### src/rtl/rs_encoder_top.sv
// Interleaved CCSDS RS(255,223) encoder: data bytes pass through, then I*32 interleaved parity bytes.
// Optional macro RS_DUAL_BASIS_EN selects Berlekamp dual-basis symbols (LRPT mode).
module rs_encoder_top #(
    parameter int INTERLEAVE = 4,
    parameter int DATA_LEN   = 223,
    parameter int PARITY_LEN = 32
) (
    input  logic       clk_in,
    input  logic       rst_in,
    input  logic       new_cvcdu,
    input  logic       valid_in,
    input  logic [7:0] symbol_in,
    output logic       ready_out,
    output logic       valid_out,
    output logic [7:0] symbol_out,
    output logic       last_out,
    input  logic       ready_in
);
    localparam int DATA_BYTES = DATA_LEN * INTERLEAVE;
    localparam int PAR_BYTES  = PARITY_LEN * INTERLEAVE;
    localparam int CNT_W      = $clog2(DATA_BYTES + 1);
    localparam int CW_W       = (INTERLEAVE > 1) ? $clog2(INTERLEAVE) : 1;
    localparam logic [CNT_W-1:0] LAST_DATA = CNT_W'(DATA_BYTES - 1);
    localparam logic [CNT_W-1:0] LAST_PAR  = CNT_W'(PAR_BYTES - 1);
    localparam logic [CW_W-1:0]  LAST_CW   = CW_W'(INTERLEAVE - 1);
    localparam logic [CW_W-1:0]  CW_AFTER_FIRST = CW_W'((INTERLEAVE > 1) ? 1 : 0);

    function automatic logic [7:0] xtime(input logic [7:0] a);
        return {a[6:0], 1'b0} ^ (a[7] ? 8'h87 : 8'h00);
    endfunction

    function automatic logic [7:0] gf_mul(input logic [7:0] a, input logic [7:0] b);
        logic [7:0] acc;
        logic [7:0] sh;
        acc = 8'h00;
        sh  = a;
        for (int i = 0; i < 8; i++) begin
            if (b[i]) acc ^= sh;
            sh = xtime(sh);
        end
        return acc;
    endfunction

    // g(x) = prod (x + alpha^(11j)), j = 112..143, built at elaboration
    function automatic logic [8*(PARITY_LEN+1)-1:0] gen_poly();
        logic [7:0] g [PARITY_LEN+1];
        logic [7:0] root;
        logic [8*(PARITY_LEN+1)-1:0] packed_g;
        for (int k = 0; k <= PARITY_LEN; k++) g[k] = (k == 0) ? 8'h01 : 8'h00;
        for (int j = 112; j < 112 + PARITY_LEN; j++) begin
            root = 8'h01;
            for (int e = 0; e < (11 * j) % 255; e++) root = xtime(root);
            for (int k = PARITY_LEN; k > 0; k--) g[k] = g[k-1] ^ gf_mul(g[k], root);
            g[0] = gf_mul(g[0], root);
        end
        for (int k = 0; k <= PARITY_LEN; k++) packed_g[8*k +: 8] = g[k];
        return packed_g;
    endfunction

    localparam logic [8*(PARITY_LEN+1)-1:0] GEN = gen_poly();

    typedef enum logic [1:0] {ST_IDLE, ST_DATA, ST_PARITY} state_t;

    state_t           state_reg;
    logic [CNT_W-1:0] cnt_reg;
    logic [CW_W-1:0]  cw_reg;
    logic [7:0]       par_reg [INTERLEAVE][PARITY_LEN];
    logic             valid_reg;
    logic [7:0]       sym_reg;
    logic             last_reg;

    logic       out_free;
    logic       accept;
    logic       restart;
    logic       advance_data;
    logic [7:0] enc_in;
    logic [7:0] fb;
    logic [7:0] par_top;
    logic [7:0] par_out;
    logic [7:0] upd_bank [PARITY_LEN];

    assign out_free     = !valid_reg || ready_in;
    assign ready_out    = (state_reg != ST_PARITY) && out_free;
    assign accept       = valid_in && ready_out;
    assign restart      = accept && new_cvcdu;
    assign advance_data = accept && !new_cvcdu && (state_reg == ST_DATA);
    assign par_top      = par_reg[cw_reg][PARITY_LEN-1];

`ifdef RS_DUAL_BASIS_EN
    // Row k of the conventional-to-dual matrix is packed at bits [8k+7:8k]
    localparam logic [63:0] TAL = 64'h8def_ec86_fa99_af7b;

    function automatic logic [7:0] to_dual(input logic [7:0] x);
        logic [7:0] y;
        y = 8'h00;
        for (int k = 0; k < 8; k++) if (x[k]) y ^= TAL[8*k +: 8];
        return y;
    endfunction

    function automatic logic [63:0] inv_cols();
        logic [63:0] cols;
        cols = '0;
        for (int b = 0; b < 8; b++)
            for (int x = 0; x < 256; x++)
                if (to_dual(8'(x)) == 8'(1 << b)) cols[8*b +: 8] = 8'(x);
        return cols;
    endfunction

    localparam logic [63:0] TAL_INV = inv_cols();

    function automatic logic [7:0] from_dual(input logic [7:0] y);
        logic [7:0] x;
        x = 8'h00;
        for (int b = 0; b < 8; b++) if (y[b]) x ^= TAL_INV[8*b +: 8];
        return x;
    endfunction

    assign enc_in  = from_dual(symbol_in);
    assign par_out = to_dual(par_top);
`else
    assign enc_in  = symbol_in;
    assign par_out = par_top;
`endif

    // A restarting byte sees an all-zero bank, so the feedback ignores the stale register
    assign fb = enc_in ^ (restart ? 8'h00 : par_top);

    generate
        for (genvar gi = 0; gi < PARITY_LEN; gi++) begin : g_tap
            localparam logic [7:0] G_K = GEN[8*gi +: 8];
            if (gi == 0) begin : g_first
                assign upd_bank[gi] = gf_mul(fb, G_K);
            end else begin : g_rest
                assign upd_bank[gi] = (restart ? 8'h00 : par_reg[cw_reg][gi-1]) ^ gf_mul(fb, G_K);
            end
        end
    endgenerate

    always_ff @(posedge clk_in or negedge rst_in) begin
        if (!rst_in) begin
            state_reg <= ST_IDLE;
            cnt_reg   <= '0;
            cw_reg    <= '0;
            valid_reg <= 1'b0;
            sym_reg   <= 8'h00;
            last_reg  <= 1'b0;
            for (int b = 0; b < INTERLEAVE; b++)
                for (int k = 0; k < PARITY_LEN; k++) par_reg[b][k] <= 8'h00;
        end else begin
            if (out_free) begin
                if (restart || advance_data) begin
                    valid_reg <= 1'b1;
                    sym_reg   <= symbol_in;
                    last_reg  <= 1'b0;
                end else if (state_reg == ST_PARITY) begin
                    valid_reg <= 1'b1;
                    sym_reg   <= par_out;
                    last_reg  <= (cnt_reg == LAST_PAR);
                end else begin
                    valid_reg <= 1'b0;
                    last_reg  <= 1'b0;
                end
            end

            if (restart) begin
                for (int b = 0; b < INTERLEAVE; b++)
                    for (int k = 0; k < PARITY_LEN; k++)
                        par_reg[b][k] <= (b == 0) ? upd_bank[k] : 8'h00;
                cnt_reg   <= CNT_W'(1);
                cw_reg    <= CW_AFTER_FIRST;
                state_reg <= ST_DATA;
            end else if (advance_data) begin
                for (int k = 0; k < PARITY_LEN; k++) par_reg[cw_reg][k] <= upd_bank[k];
                if (cnt_reg == LAST_DATA) begin
                    state_reg <= ST_PARITY;
                    cnt_reg   <= '0;
                    cw_reg    <= '0;
                end else begin
                    cnt_reg <= cnt_reg + CNT_W'(1);
                    cw_reg  <= (cw_reg == LAST_CW) ? '0 : cw_reg + CW_W'(1);
                end
            end else if (state_reg == ST_PARITY && out_free) begin
                for (int k = 0; k < PARITY_LEN; k++)
                    par_reg[cw_reg][k] <= (k == 0) ? 8'h00 : par_reg[cw_reg][k-1];
                if (cnt_reg == LAST_PAR) begin
                    state_reg <= ST_IDLE;
                    cnt_reg   <= '0;
                    cw_reg    <= '0;
                end else begin
                    cnt_reg <= cnt_reg + CNT_W'(1);
                    cw_reg  <= (cw_reg == LAST_CW) ? '0 : cw_reg + CW_W'(1);
                end
            end
        end
    end

    assign valid_out  = valid_reg;
    assign symbol_out = sym_reg;
    assign last_out   = last_reg;

endmodule

### config.mk
export PLATFORM = asap7
export DESIGN_NAME = rs_encoder_top
export DESIGN_NICKNAME = d
export VERILOG_FILES = /design/src/rtl/rs_encoder_top.sv
export SDC_FILE = /design/constraint.sdc
export NUM_CORES = 2
export LEC_CHECK = 0
export ABC_AREA = 1
export BUFFER_PORTS_ARGS = -buffer_cell BUFx2_ASAP7_75t_R
export CAP_MARGIN = 25
export CORE_MARGIN = 1
export CORE_UTILIZATION = 27
export CORNER = TC
export DETAILED_ROUTE_END_ITERATION = 10
export HOLD_SLACK_MARGIN = 10.0
export SLEW_MARGIN = 20
export SYNTH_ARGS = -nofsm -noshare
export SYNTH_HDL_FRONTEND = slang
export SYNTH_SLANG_ARGS = --single-unit
### constraint.sdc
# times in ps, capacitances in fF
create_clock -name clk_in -period 530 [get_ports clk_in]
set_clock_uncertainty 5 [all_clocks]
set_input_delay 26.5 -clock clk_in [delete_from_list [all_inputs] [get_ports clk_in]]
set_output_delay 26.5 -clock clk_in [all_outputs]
set_load 0.5 [all_outputs]
==> metrics.cfg <==
[layout]
n_antenna_cell = 0
synthToLayoutAreaGrowth_pct = 14.89
final_util_pct = 31.14
largest_register_ff_count = 1024
drive_above_1_share_pct = 32.15
layout_common_cells = DFFASRHQNx1, TIEHIx1, OA21x2
nNetsFinal = 7550

[route]
vias_per_cell = 9.147
drt-pass1-iter-count = 5
drt_iter0_drc = 1676
num_vias = 75386
wl_um = 31300
drc_errors = 0
drtAntennaViolNets = 0
wl_per_cell_um = 3.797

[floorplanning]
fp.dieH_um = 61.29
die_area_mm2 = 0.003757
row_count = 219
core-area_mm2 = 0.003503
io_pins = 24
die_x_um = 61.29
initial_core_util_pct = 27.10

[setup_path]
cp_cell_sequence = INVx1 > NOR2x1 > NOR2x2 > NAND3x2 > BUFx6f > BUFx10 > NAND2x1 > AND2x4 > INVx4 > BUFx10 > AO21x1 > OAI21x1
path_max_fanout = 46
critPathLaunchType = register
startpoint = state_reg[0]
endpoint_kind = register
timing_worst_setup_path_type = reg2reg
cpPeakStageDelay_ps = 64
cp.required_ps = 604
cp.arrival_ps = 621
critPathBufInv = 5
reg2reg_from = state_reg[0]
cp_slowest_cell = DFFASRHQNx1
cpMostUsedCell = BUFx10
path_delay_family = simple AND/OR/NAND/NOR gates

[sta]
worst_slack_ps = -16.32
fmax_mhz = 1830
rsz0062_at_grt = true
fin_tns_setup_ps = -1405
maxSlewViolCount = 0
period_share_pct = 103.1
max-slew-margin-rel_pct = 26.19
worst_slew_pin_slew_ps = 236.2
hold_violations = 0
setup_viol = 214
layout_min_cycle_time_ps = 546.3

[global_routing]
grt_max_degree = 114
grt_usage_pct = 9.575
grt_first_pass_wirelength_um = 43830
grt_pass1_vias = 64115
overflow = 0

[logic_synthesis]
synth-seq-cells = 1048
netlist-cell-type-count = 39
netlist_area_um2 = 949.3
synth_warnings = 1
synth_seq_area_share_pct = 41.85
avgSynthCellArea_um2 = 0.1514
synth_cells = 6272

[cts]
cts_tree = done
clk_pin_slew_worst_paths_ps = 16
ctsHtreeMaxLevel = 2
cts_made_buffers = 60
cts_max_path_buffers = 3
root_buffer = BUFx16f
insertion_delay_ps = 108
cts_sinks = 1048

[run_status]
status = finished, violations left
violations = negative setup slack

[flow_run]
cap_violations = 0

[placed_design]
gp_congestion = 0.6016
io_buffers = 23
place_hpwl_um = 19770

[worst_hold_path]
min_path_type = in2async

[kinds of logic after synthesis]
kind of cell,Yosys count,synth area share (%)
AO/OA/AOI/OAI,2740,35.32
AND/OR/NAND/NOR,1105,10.47
flip-flops,1048,41.85
buffers and inverters,1040,6.638
XOR/XNOR,338,5.710
other,1,0.004608
[final timing paths]
path,to,slack (ps),cells past startpoint
max in group asynchronous,par_reg[995],226,8
worst max-delay path,par_reg[999],-16,12
worst max register to register,par_reg[999],-16,12
worst min register to register,par_reg[156],52,1
worst min-delay path,par_reg[991],16,6
min in group clk_in,par_reg[818],22,6
[cell usage after synthesis]
master       number  share of area [%]
AO32x1          174                2.1
DFFASRHQNx1    1048                 42
TIEHIx1           1             0.0046
NAND2x2           6              0.092
AOI221x1          1              0.022
OA21x2          784                8.4
XOR2x2          298                5.0
INVx8             1              0.015
AND4x1            3              0.032
OA211x2          16               0.20
NOR3x2            4               0.12
XNOR2x2          40               0.68
OR2x2             3              0.028
AOI22x1         717                 11
INVx4             1             0.0092
NAND3x2           1              0.031
BUFx12f           2              0.055
AO221x1          46               0.71
INVx2             3              0.018
NAND2x1         800                7.4
AND5x1            2              0.025
NOR2x1          143                1.3
BUFx4f            1              0.012
OAI22x1         119                1.8
OA22x2          283                4.3
AO22x1           88                1.2
AND3x1           26               0.24
INVx1           464                2.1
AOI21x1         110                1.4
BUFx2           558                4.3
BUFx6f            2              0.031
OR3x1            36               0.33
BUFx3             8              0.074
AO21x1          281                2.6
NOR2x2            1              0.015
NOR3x1            2              0.034
AND2x2           63               0.58
NAND3x1          15               0.25
OAI21x1         121                1.5
[cell type report]
class | instances | area, um^2
fillers | 14898 | 2412
multi-input cells | 4183 | 493.8
flip-flops and latches | 1048 | 397.3
repair buffers | 726 | 80.29
tie cells | 1048 | 45.84
clock buffers | 94 | 31.17
inverters | 469 | 21.29
well taps | 659 | 19.22
clock inverters | 14 | 1.677
repair inverters | 1 | 0.05832
[timing repair]
action / CTS / global route
endpoints found under the hold margin: 995 / 8
pin swaps: 64 / 144
setup endpoints to repair: 271 / 477
resized for setup: 83 / 84
hold buffers: 48 / 1
cloned: 2 / 0
setup buffers: 29 / 40
[per-stage QoR]
stage | setup slack [ps] | hold WS (ps) | cells | area (um^2)
after global placement | -23.05 | 43.62 | 8013 | 1038
after floorplan | 1.539 | 0.3373 | 7319 | 995.3
after CTS | -9.524 | 11.33 | 8200 | 1082
after detailed placement | -26.24 | 42.63 | 8013 | 1038
after global routing | -19.71 | 13.61 | 8242 | 1091
final | -16.32 | 15.56 | 8242 | 1091
[worst min-delay path, stage by stage]
cell and delay, ps:
BUFx2 13, BUFx2 16, BUFx2 16, BUFx2 16, BUFx8 24, BUFx6f 37
[routing by layer]
metal  track usage, %  vias to the layer above  wire length (um)
M7                  0                        -                 0
M6                  0                        0                 2
M5              1.366                        4               625
M4              3.037                      435              4456
M3              19.48                     6657             15290
M2              22.82                    44495             10920
M1                  -                    23795                 -
Power is left out: the tool's default activity adds up to more than one toggle a clock period on the data nets, which glitch-free logic cannot reach.
